--- config.mk ---
export PLATFORM = ihp-sg13g2
export DESIGN_NAME = config_loader
export DESIGN_NICKNAME = d
export VERILOG_FILES = /design/src/rtl/config_loader_pkg.sv /design/src/rtl/config_loader.sv
export SDC_FILE = /design/constraint.sdc
export NUM_CORES = 1
export LEC_CHECK = 0
export ABC_AREA = 1
export ABC_CLOCK_PERIOD_IN_PS = 2650
export BUFFER_PORTS_ARGS = -buffer_cell sg13g2_buf_2
export CORE_MARGIN = 25
export CORE_UTILIZATION = 45
export DETAILED_ROUTE_END_ITERATION = 16
export HOLD_SLACK_MARGIN = 0.03
export PLACE_DENSITY_LB_ADDON = 0.2
export SLEW_MARGIN = 20
export SYNTH_ARGS = -nofsm -noshare
export SYNTH_HDL_FRONTEND = slang
export SYNTH_SLANG_ARGS = --single-unit
--- constraint.sdc ---
create_clock -name clock -period 2.65 [get_ports clock]
set_input_delay 0.795 -clock clock [delete_from_list [all_inputs] [get_ports clock]]
set_output_delay 0.795 -clock clock [all_outputs]
set_load 0.005 [all_outputs]
--- src/rtl/config_loader_pkg.sv ---
// rtl/config_loader_pkg.sv - shared state encoding and sizing helpers for config_loader
package config_loader_pkg;

  typedef enum logic [1:0] {
    ST_IDLE  = 2'd0,
    ST_LOAD  = 2'd1,
    ST_CHECK = 2'd2
  } state_t;

  function automatic int num_words(input int cfg_w, input int word_w);
    return (cfg_w + word_w - 1) / word_w;
  endfunction

  function automatic int clog2(input int v);
    int r;
    int x;
    r = 0;
    x = v - 1;
    while (x > 0) begin
      r = r + 1;
      x = x >> 1;
    end
    return r;
  endfunction

endpackage

--- src/rtl/config_loader.sv ---
// rtl/config_loader.sv - bitstream loader: assembles words into a shadow register,
// verifies a trailing XOR checksum and commits atomically to the fabric config bus.
module config_loader
  import config_loader_pkg::*;
#(
  parameter int CONFIG_WIDTH = 17,
  parameter int WORD_WIDTH   = 8
) (
  input  logic                    clock,
  input  logic                    nreset,
  input  logic                    start,
  input  logic [WORD_WIDTH-1:0]   data_in,
  input  logic                    data_valid,
  output logic                    data_ready,
  output logic [CONFIG_WIDTH-1:0] config_out,
  output logic                    config_valid,
  output logic                    busy,
  output logic                    done,
  output logic                    error
);

  localparam int NUM_WORDS = num_words(CONFIG_WIDTH, WORD_WIDTH);
  localparam int SHADOW_W  = NUM_WORDS * WORD_WIDTH;
  localparam int CNT_W     = clog2(NUM_WORDS + 1);

  state_t                  r_state;
  logic [CNT_W-1:0]        r_count;
  logic [WORD_WIDTH-1:0]   r_acc;
  logic [CONFIG_WIDTH-1:0] r_shadow;
  logic [CONFIG_WIDTH-1:0] r_config;
  logic                    r_config_valid;
  logic                    r_ready;
  logic                    r_busy;
  logic                    r_done;
  logic                    r_error;

  // Word placed at its slot; the cast drops pad bits above CONFIG_WIDTH.
  logic [CONFIG_WIDTH-1:0] w_ins;
  assign w_ins = CONFIG_WIDTH'(SHADOW_W'(data_in) << (r_count * WORD_WIDTH));

  always_ff @(posedge clock or negedge nreset) begin
    if (!nreset) begin
      r_state        <= ST_IDLE;
      r_count        <= '0;
      r_acc          <= '0;
      r_shadow       <= '0;
      r_config       <= '0;
      r_config_valid <= 1'b0;
      r_ready        <= 1'b0;
      r_busy         <= 1'b0;
      r_done         <= 1'b0;
      r_error        <= 1'b0;
    end else begin
      r_done  <= 1'b0;
      r_error <= 1'b0;
      if (start) begin
        // Start from any state (re)begins a load; a word in this cycle is ignored.
        r_state  <= ST_LOAD;
        r_count  <= '0;
        r_acc    <= '0;
        r_shadow <= '0;
        r_ready  <= 1'b1;
        r_busy   <= 1'b1;
      end else begin
        case (r_state)
          ST_LOAD: begin
            if (data_valid) begin
              r_shadow <= r_shadow | w_ins;
              r_acc    <= r_acc ^ data_in;
              r_count  <= r_count + CNT_W'(1);
              if (r_count == CNT_W'(NUM_WORDS - 1)) begin
                r_state <= ST_CHECK;
              end
            end
          end
          ST_CHECK: begin
            if (data_valid) begin
              if (data_in == r_acc) begin
                r_config       <= r_shadow;
                r_config_valid <= 1'b1;
                r_done         <= 1'b1;
              end else begin
                r_error <= 1'b1;
              end
              r_state <= ST_IDLE;
              r_ready <= 1'b0;
              r_busy  <= 1'b0;
            end
          end
          default: begin
            r_state <= ST_IDLE;
            r_ready <= 1'b0;
            r_busy  <= 1'b0;
          end
        endcase
      end
    end
  end

  assign data_ready   = r_ready;
  assign busy         = r_busy;
  assign done         = r_done;
  assign error        = r_error;
  assign config_out   = r_config;
  assign config_valid = r_config_valid;

endmodule

==> results of run 1 <==
==> stage by stage <==
| step | area [µm²] | worst slack (ps) | utilization | hold WS (ps) | total power, W |
|---|---|---|---|---|---|
| 2_1_floorplan | 3970 | 1030 | - | 262 | 0.00118 |
| 3_3_place_gp | 4330 | 598 | 0.512 | 280 | 0.00123 |
| 3_5_place_dp | 4330 | 590 | 0.512 | 275 | 0.00123 |
| 4_1_cts | 4490 | 836 | 0.532 | 288 | 0.00152 |
| 5_1_grt | 4490 | 727 | 0.532 | 306 | 0.00157 |
| 6_report | 4490 | 848 | 0.532 | 284 | 0.00151 |
==> worst max-delay path by stage <==
stage	end	slack, ps	depth (start not counted)
floorplan	config_out[0]$_DFFE_PN0P_	1030	7
global placement	config_out[8]$_DFFE_PN0P_	600	7
detailed placement	config_out[0]$_DFFE_PN0P_	590	7
CTS	config_out[8]$_DFFE_PN0P_	840	7
global route	config_out[12]$_DFFE_PN0P_	730	7
finish	config_out[8]$_DFFE_PN0P_	850	7
==> synth_stat cells, drive strengths merged <==
| master | instances | area (µm²) |
|---|---|---|
| nand4 | 20 | 218 |
| dfrbpq | 50 | 2450 |
| nor4 | 1 | 21.8 |
| xnor2 | 8 | 116 |
| nand2 | 41 | 298 |
| nor2 | 8 | 65.3 |
| and2 | 2 | 18.1 |
| buf | 11 | 105 |
| nand2b | 1 | 9.07 |
| inv | 27 | 147 |
| nor3 | 1 | 9.07 |
| o21ai | 13 | 118 |
| a21oi | 18 | 163 |
| a21o | 1 | 12.7 |
| nand3 | 24 | 218 |
==> worst max-delay path, cell delays in order <==
cell and delay, ps:
buf_2 60, inv_1 70, nor4_2 300, nand3_1 370
buf_1 210, nand2_1 50, nand2_1 50
==> state kept, by name (all words and copies together), names as in the netlist <==
signal        flops
config_out       17
r_state           2
r_shadow         17
done              1
r_count           2
config_valid      1
busy              1
r_acc             8
error             1
==> final cells by class <==
class,count,area share
Multi-Input combinational cell,138,0.282
Inverter,27,0.0327
Timing Repair Buffer,56,0.104
Sequential cell,50,0.545
Clock inverter,6,0.00727
Clock buffer,9,0.0291
==> cells by family (layout without fill, tap and decap cells) <==
logic type,after synthesis,in the layout,share of synthesized area
AOI/OAI and AO/OA,32,32,0.0741
buffers and inverters,38,98,0.0636
DFF,50,50,0.617
xor gates and xnor gates,8,8,0.0293
and+or+nand+nor,98,98,0.216
==> routing by layer <==
layer | vias up | GRT usage | part of all wire
Metal1 | 916 | - | -
Metal2 | 755 | 0.114 | 0.48
Metal3 | 24 | 0.0837 | 0.50
Metal4 | 4 | 0 | 0.013
Metal5 | - | 0 | 0.0018
==> placed cells by master, fill, tap and decap left out, types with 8 or more instances in the layout <==
cell type / instances
nand2_1: 41
nand3_1: 24
buf_4: 9
a21oi_1: 18
nand4_1: 20
inv_1: 33
o21ai_1: 13
dfrbpq_1: 50
buf_1: 23
buf_2: 33
xnor2_1: 8
==> power breakdown <==
part / internal (W) / switching [W]
sequential: 0.00107 / 0.0000179
combinational: 0.0000397 / 0.0000830
clock: 0.000132 / 0.000166
total: 0.00125 / 0.000266
==> summary.txt, run 1 <==
Placed design
  – Buffers on Ports: 33
  – DPL Wire Length: 5.27 mm
  – Dpl cells: about 270
  – Routability Congestion: between 0.4 and 0.5

Final layout
  – Fin nets: 294
  – Ant diodes: 0
  – Finished Layout Cells: 286
  – Fillers: 478
  – Layout cell share with drive strength beyond 1: 0.157
  – Register area: around 0.0024 mm²
  – Area Growth Syn to Fin: 13.2%
  – Area of the multi-input gates: 0.00127 mm²

Route
  – Post-DR wirelength/cell: 23.8 µm
  – Total number of vias: roughly 1700
  – Metal4 wire length: 86 µm
  – # DRC: 0
  – DR WL Metal3: approximately 3.4 mm
  – Via density: 5.94
  – Routed Antenna Nets: 0
  – DRT Pass-1 Iters: 4
  – WL Metal2: 3.31 mm
  – DR iter-0 viols: between 100 and 150
  – Drt total wl: 6.82 mm

Power and ir drop
  – Power per cell area: around 340 mW/mm²
  – Maximum vdd drop: 2.79 mV
  – P_leak: 266 nW

Min path
  – WHS Endpoint: config_valid$_DFFE_PN0P_
  – Hold path start: config_valid$_DFFE_PN0P_
  – HP Class: register to register
  – Hold path depth: 1

Logic synthesis
  – Synth Register Bits: 50
  – Syn Nets: 238
  – Mapped Avg Cell Area: 17.6 µm²
  – Yosys warnings: 1
  – Post-synthesis sequential area ratio: 0.617
  – Syn Inst Count: 226
  – Syn Std Cell Area: just under 0.004 mm²
  – Netlist cell types: 19

Floorplanning
  – Tap Cells: 0
  – Initial core utilization: 0.470
  – Ports: 34
  – Core area: 0.00845 mm²
  – Width of the die: 144 µm
  – Height of the die: 144 µm
  – Die ar.: 0.0207 mm²
  – Row cnt: 24

Timing
  – RSZ-0062 raised after global routing: no
  – TNS Setup: 0 ps
  – Final hold violation count: 0
  – Final setup viols: 0
  – Slew margin rel.: 0.856
  – Fmax: 555 MHz
  – Pins over their slew limit: 0
  – Min cycle time layout: 1800 ps
  – Max-fanout violation count: 0
  – Worst Tran Pin Value: 361 ps
  – Setup Skew: 6.63 ps
  – Part of the cycle the worst path needs: 0.680

GRT
  – Vias in the first global route: 1751
  – GRT Total Usage: 0.0487
  – Largest net degree at the start of global routing: 9
  – First-pass GRT wire length: 11.0 mm
  – GRT overflow: 0
  – Initial antenna violation count: 0

Setup path
  – Crit. Startpoint: data_valid
  – Crit-path max FO: 8
  – CP arrival: 1920 ps
  – Critical R2R Capture: config_out[8]$_DFFE_PN0P_
  – Worst reg2reg setup slack: 1250 ps
  – Nature of the critical path startpoint: primary input
  – Launching point of the worst reg2reg path: r_state[1]$_DFFE_PN0P_
  – Worst setup EP type: register
  – Required time worst endpoint: 2760 ps
  – R2R depth: 6
  – Setup CP Type: primary input to register

Clock tree
  – # hold bufs at CTS: 0
  – Htree depth: 3
  – CTS Buffer Depth: 2
  – CTS tree: done
  – Sink Count: 50
  – CTS root buf: buf_4
  – CTS Buf Count: 9
  – Clock transition at the registers of the reported paths: 50 ps
  – Setup bufs post-CTS: 0
  – Post-CTS sizing: 0
  – Worst skew pair latency: 230 ps

Run status
  – Outcome: complete, no violations

Run
  – Max-Cap Viols: 0
Note: power is estimated with default switching activity, not from simulation.
==> run 2, diff against run 1 <==
Settings changed: ABC_CLOCK_PERIOD_IN_PS 2650 to 1700.
Clock period 2.65 ns to 1.7 ns, I/O delays scaled along.
==> summary.txt, run 2 (synthesis results as in run 1) <==
Run status
  – Outcome: complete, no violations (unchanged)

Timing
  – Setup Skew: 4.02 ps (was 6.63 ps)
  – Final hold violation count: 0 (unchanged)
  – Max-fanout violation count: 0 (unchanged)
  – Fmax: 784 MHz
  – Worst Tran Pin Value: 294 ps (was 361 ps)
  – Part of the cycle the worst path needs: 0.750
  – Min cycle time layout: 1280 ps
  – Pins over their slew limit: 0 (unchanged)
  – TNS Setup: 0 ps (unchanged)
  – Setup slack after layout: 424 ps (was 848 ps)
  – Final setup viols: 0 (unchanged)
  – Slew margin rel.: 0.883 (was 0.856)
  – RSZ-0062 raised after global routing: no (unchanged)

Clock tree
  – Clock transition at the registers of the reported paths: 50 ps (about the same)
  – CTS root buf: buf_4 (unchanged)
  – Sink Count: 50 (unchanged)
  – Setup bufs post-CTS: 0 (unchanged)
  – # hold bufs at CTS: 0 (unchanged)
  – Post-CTS sizing: 0 (unchanged)
  – CTS tree: done (unchanged)
  – CTS Buffer Depth: 2 (unchanged)
  – Htree depth: 3 (unchanged)
  – CTS Buf Count: 9 (unchanged)
  – Worst skew pair latency: 240 ps (was 230 ps)

GRT
  – GRT Total Usage: 0.0479 (was 0.0487)
  – Vias in the first global route: 1760 (was 1751)
  – Largest net degree at the start of global routing: 9 (unchanged)
  – GRT overflow: 0 (unchanged)
  – Initial antenna violation count: 0 (unchanged)
  – First-pass GRT wire length: 10.7 mm (was 11.0 mm)
  – Metal2 Resource Use GR: 0.110 (was 0.114)
  – GRT Metal4 Usage: 0 (unchanged)
  – Metal3 usage: 0.0841 (was 0.0837)
  – Global route hottest layer: Metal2 (unchanged)

Placed design
  – Setup WS pre-CTS: 178 ps (was 590 ps)
  – Buffers on Ports: 33 (unchanged)
  – Dpl cells: 275 (was 271)
  – Routability Congestion: 0.474 (was 0.480)
  – DPL Wire Length: 5.25 mm (was 5.27 mm)
  – Area after DPL: 0.00437 mm² (was 0.00433 mm²)

Floorplanning
  – Ports: 34 (unchanged)
  – Core area: 0.00845 mm² (unchanged)
  – Row cnt: 24 (unchanged)
  – Width of the die: 144 µm (unchanged)
  – Tap Cells: 0 (unchanged)
  – Initial core utilization: 0.470 (unchanged)
  – Height of the die: 144 µm (unchanged)
  – Die ar.: 0.0207 mm² (unchanged)

Final layout
  – Ant diodes: 0 (unchanged)
  – Finished Layout Cells: 290 (was 286)
  – Most frequent cells in the layout: 50 x dfrbpq_1, 41 x nand2_1, 37 x buf_2, 33 x inv_1, 24 x nand3_1 (was 50 x dfrbpq_1, 41 x nand2_1, 33 x inv_1, 33 x buf_2, 24 x nand3_1)
  – Fin nets: 298 (was 294)
  – Design area: 0.00454 mm² (was 0.00449 mm²)
  – Commonest non-fill, non-tap cell in the layout: dfrbpq_1 (unchanged)
  – Area Growth Syn to Fin: 14.3% (was 13.2%)
  – Layout cell share with drive strength beyond 1: 0.172 (was 0.157)

Setup path
  – CP arrival: 1400 ps (was 1920 ps)
  – Crit-path max FO: 8 (unchanged)
  – Required time worst endpoint: 1820 ps (was 2760 ps)
  – Setup CP Type: primary input to register (unchanged)
  – Worst setup EP type: register (unchanged)
  – Nature of the critical path startpoint: primary input (unchanged)
  – R2R depth: 6 (unchanged)

Route
  – WL Metal2: 3.29 mm (was 3.31 mm)
  – Drt total wl: 6.74 mm (was 6.82 mm)
  – DR WL Metal3: 3.40 mm (was 3.41 mm)
  – Metal4 wire length: 50 µm (was 86 µm)
  – Post-DR wirelength/cell: 23.2 µm (was 23.8 µm)
  – DR iter-0 viols: 128 (was 101)
  – DRT Pass-1 Iters: 4 (unchanged)
  – Total number of vias: 1717 (was 1699)
  – Via density: 5.92 (was 5.94)
  – # DRC: 0 (unchanged)
  – Routed Antenna Nets: 0 (unchanged)

Run
  – Max-Cap Viols: 0 (unchanged)

Power and ir drop
  – Maximum vdd drop: 5.04 mV (was 2.79 mV)
  – Total Power: 0.00236 W (was 0.00151 W)
  – Power per cell area: 521 mW/mm² (was 337 mW/mm²)
  – P_leak: 263 nW (was 266 nW)

Min path
  – HP Class: register to register (unchanged)
  – Hold path depth: 1 (unchanged)
## run 2: cell count changes in the layout (fill, tap and decap cells not counted)
| cell | before | now |
|---|---|---|
| buf_2 | 33 | 37 |
| buf_4 | 9 | 10 |
| buf_1 | 23 | 22 |
## run 2: metrics by stage
step / hold slack (ps) / utilization
floorplan: 262 / -
global placement: 272 / 0.518
detailed placement: 275 / 0.518
CTS: 290 / 0.537
global route: 302 / 0.537
finish: 284 / 0.537
## run 2: worst paths after layout
check / startpoint / slack, ps / end
min in group asynchronous: nreset / 520 / r_acc[4]$_DFFE_PN0P_
hold / removal: config_valid$_DFFE_PN0P_ / 280 / config_valid$_DFFE_PN0P_
setup reg to reg: r_state[1]$_DFFE_PN0P_ / 580 / config_out[1]$_DFFE_PN0P_
hold reg to reg: config_valid$_DFFE_PN0P_ / 280 / config_valid$_DFFE_PN0P_
setup / recovery: data_in[3] / 420 / config_out[0]$_DFFE_PN0P_
max in group asynchronous: nreset / 740 / config_valid$_DFFE_PN0P_
## run 2: layout make-up
| cell class | count | area (µm²) |
|---|---|---|
| Clock inverter | 6 | 32.7 |
| Multi-Input combinational cell | 138 | 1270 |
| Inverter | 27 | 147 |
| Timing Repair Buffer | 60 | 510 |
| Fill cell | 479 | 3910 |
| Sequential cell | 50 | 2450 |
| Clock buffer | 9 | 131 |
## run 2: worst max-delay path: stages
cell and delay, ps:
buf_2 80, xnor2_1 130, nand2_1 90, nor2_2 130
nand3_1 170, buf_1 170, nand2_1 60, nand2_1 50
## run 2: where the power goes
part | internal, W | total [W] | switching (W)
clock network | 0.000206 | 0.000466 | 0.000260
registers | 0.00168 | 0.00171 | 0.0000293
logic | 0.0000644 | 0.000193 | 0.000129
## run 2: routing by layer
metal,share of wire,up-vias
Metal1,-,926
Metal2,0.49,777
Metal3,0.50,14
Metal4,0.0074,0
Metal5,0,-
==> run 3, diff against run 2 <==
Settings changed: ABC_CLOCK_PERIOD_IN_PS 1700 to 1100.
Clock period 1.7 ns to 1.1 ns, I/O delays scaled along.
==> summary.txt, run 3 (synthesis results as in run 1) <==
Run status
  – Outcome: complete, no violations (unchanged)

Min path
  – HP Class: register to register (unchanged)
  – Hold path start: config_valid$_DFFE_PN0P_ (unchanged)
  – Hold path depth: 1 (unchanged)

Placed design
  – Routability Congestion: 0.465 (was 0.474)
  – Dpl cells: 305 (was 275)
  – Setup WS pre-CTS: -115 ps (was 178 ps)
  – Buffers on Ports: 33 (unchanged)
  – DPL Wire Length: 5.68 mm (was 5.25 mm)

Floorplanning
  – Row cnt: 24 (unchanged)
  – Core area: 0.00845 mm² (unchanged)
  – Width of the die: 144 µm (unchanged)
  – Ports: 34 (unchanged)
  – Tap Cells: 0 (unchanged)
  – Initial core utilization: 0.470 (unchanged)
  – Height of the die: 144 µm (unchanged)
  – Die ar.: 0.0207 mm² (unchanged)

Timing
  – Pins over their slew limit: 0 (unchanged)
  – Fmax: between 900 and 1000 MHz
  – Setup slack after layout: 84.4 ps (was 424 ps)
  – Setup Skew: 6.63 ps (was 4.02 ps)
  – Worst hold margin: 285 ps (was 284 ps)
  – Max-fanout violation count: 0 (unchanged)
  – Min cycle time layout: 1020 ps
  – Worst Tran Pin Value: 265 ps (was 294 ps)
  – Slew margin rel.: 0.894 (was 0.883)
  – Final hold violation count: 0 (unchanged)
  – Final setup viols: 0 (unchanged)
  – Part of the cycle the worst path needs: 0.923

Route
  – Via density: 5.49 (was 5.92)
  – # DRC: 0 (unchanged)
  – DR WL Metal3: 3.42 mm (was 3.40 mm)
  – Metal4 wire length: 43 µm (was 50 µm)
  – DRT Pass-1 Iters: 4 (unchanged)
  – WL Metal2: 3.65 mm (was 3.29 mm)
  – DR iter-0 viols: 106 (was 128)
  – Total number of vias: 1780 (was 1717)
  – Drt total wl: 7.11 mm (was 6.74 mm)
  – Routed Antenna Nets: 0 (unchanged)
  – Post-DR wirelength/cell: 22.0 µm (was 23.2 µm)

Setup path
  – Launching point of the worst reg2reg path: r_acc[3]$_DFFE_PN0P_ (was r_state[1]$_DFFE_PN0P_)
  – Crit path depth: 8 (unchanged)
  – Crit. Startpoint: r_acc[3]$_DFFE_PN0P_ (was data_in[3])
  – Setup CP Type: register to register (was primary input to register)
  – Nature of the critical path startpoint: register (was primary input)
  – Required time worst endpoint: 1210 ps (was 1820 ps)
  – Max stage delay on crit path: 200 ps (was 170 ps)
  – CP arrival: 1130 ps (was 1400 ps)
  – Critical path's top delay family: simple AND/OR/NAND/NOR gates (unchanged)
  – CP most frequent cell: nand2_1 (unchanged)
  – Worst Path Buf+Inv: 2 (unchanged)
  – Crit-path max FO: 5 (was 8)
  – CP max stage cell: dfrbpq_1 (was nand3_1)
  – Worst setup EP type: register (unchanged)
  – R2R depth: 8 (was 6)
  – Cell Chain, Critical Path: xnor2_1 > nand2_1 > nor2_2 > nand3_1 > buf_4 > buf_4 > nand2_1 > nand2_1 (was buf_2 > xnor2_1 > nand2_1 > nor2_2 > nand3_1 > buf_1 > nand2_1 > nand2_1)

Clock tree
  – Worst skew pair latency: 230 ps (was 240 ps)
  – Htree depth: 3 (unchanged)
  – # hold bufs at CTS: 0 (unchanged)
  – CTS Buffer Depth: 2 (unchanged)
  – CTS tree: done (unchanged)
  – CTS root buf: buf_4 (unchanged)
  – CTS Buf Count: 9 (unchanged)
  – Sink Count: 50 (unchanged)
  – Clock transition at the registers of the reported paths: 50 ps (about the same)

GRT
  – Largest net degree at the start of global routing: 9 (unchanged)
  – GRT overflow: 0 (unchanged)
  – Vias in the first global route: 1854 (was 1760)
  – Initial antenna violation count: 0 (unchanged)
  – GRT Total Usage: 0.0507 (was 0.0479)
  – First-pass GRT wire length: 11.3 mm (was 10.7 mm)

Final layout
  – Ant diodes: 0 (unchanged)
  – Fin nets: 332 (was 298)
  – Most frequent cells in the layout: 49 x dfrbpq_1, 43 x buf_1, 41 x nand2_1, 36 x buf_2, 32 x inv_1 (was 50 x dfrbpq_1, 41 x nand2_1, 37 x buf_2, 33 x inv_1, 24 x nand3_1)
  – Fillers: 474 (was 479)
  – Area Growth Syn to Fin: 24.7% (was 14.3%)
  – Layout cell share with drive strength beyond 1: 0.201 (was 0.172)
  – Commonest non-fill, non-tap cell in the layout: dfrbpq_1 (unchanged)
  – Finished Layout Cells: 324 (was 290)

Power and ir drop
  – Power per cell area: 750 mW/mm² (was 521 mW/mm²)
  – Maximum vdd drop: 4.02 mV (was 5.04 mV)
  – P_leak: 241 nW (was 263 nW)
  – Total Power: 0.00371 W (was 0.00236 W)

Run
  – Max-Cap Viols: 0 (unchanged)
[run 3: timing repair]
action                     in CTS  in global routing
resized for setup               0                  2
setup endpoints to repair       0                  4
setup buffers                   0                  4
[run 3: cell type report]
class | instances | area [µm²] | share of cell area
clock buffers | 9 | 131 | 0.0264
multi-input cells | 138 | 1270 | 0.256
inverters | 27 | 149 | 0.0301
flip-flops and latches | 50 | 2450 | 0.495
clock inverters | 6 | 32.7 | 0.00660
repair buffers | 94 | 920 | 0.186
[run 3: layer usage]
layer | part of all wire | global-route usage
Metal4 | 0.0060 | 0
Metal2 | 0.51 | 0.123
Metal5 | 0 | 0
Metal3 | 0.48 | 0.0843
[run 3: power by group]
part           total, W  switching, W  internal, W
Clock          0.000718      0.000399     0.000318
Combinational  0.000356      0.000211     0.000145
Sequential      0.00264     0.0000455      0.00259
Total           0.00371      0.000656      0.00305
[run 3: per-stage QoR]
stage               cell area [µm²]  setup TNS [ps]  utilization
floorplan                      3970            -357            -
global placement               4750           -1210        0.562
detailed placement             4750           -1560        0.562
CTS                            4910               0        0.582
global route                   4950           -9.11        0.586
finish                         4950               0        0.586
[run 3: worst paths after layout]
path                                                   to  slack, ps
worst max-delay path            config_out[3]$_DFFE_PN0P_         80
worst min-delay path             config_valid$_DFFE_PN0P_        290
worst max register to register  config_out[3]$_DFFE_PN0P_         80
worst min register to register   config_valid$_DFFE_PN0P_        290
max in group asynchronous            r_acc[3]$_DFFE_PN0P_        430
min in group asynchronous          r_count[1]$_DFFE_PN0P_        360
[run 3: worst register-to-register path, delay by kind of cell, from the launching register on]
family | cells | stage delay, ps
AND/OR/NAND/NOR | 5 | 390
flip-flops | 1 | 200
buffers and inverters | 2 | 180
XOR/XNOR | 1 | 120
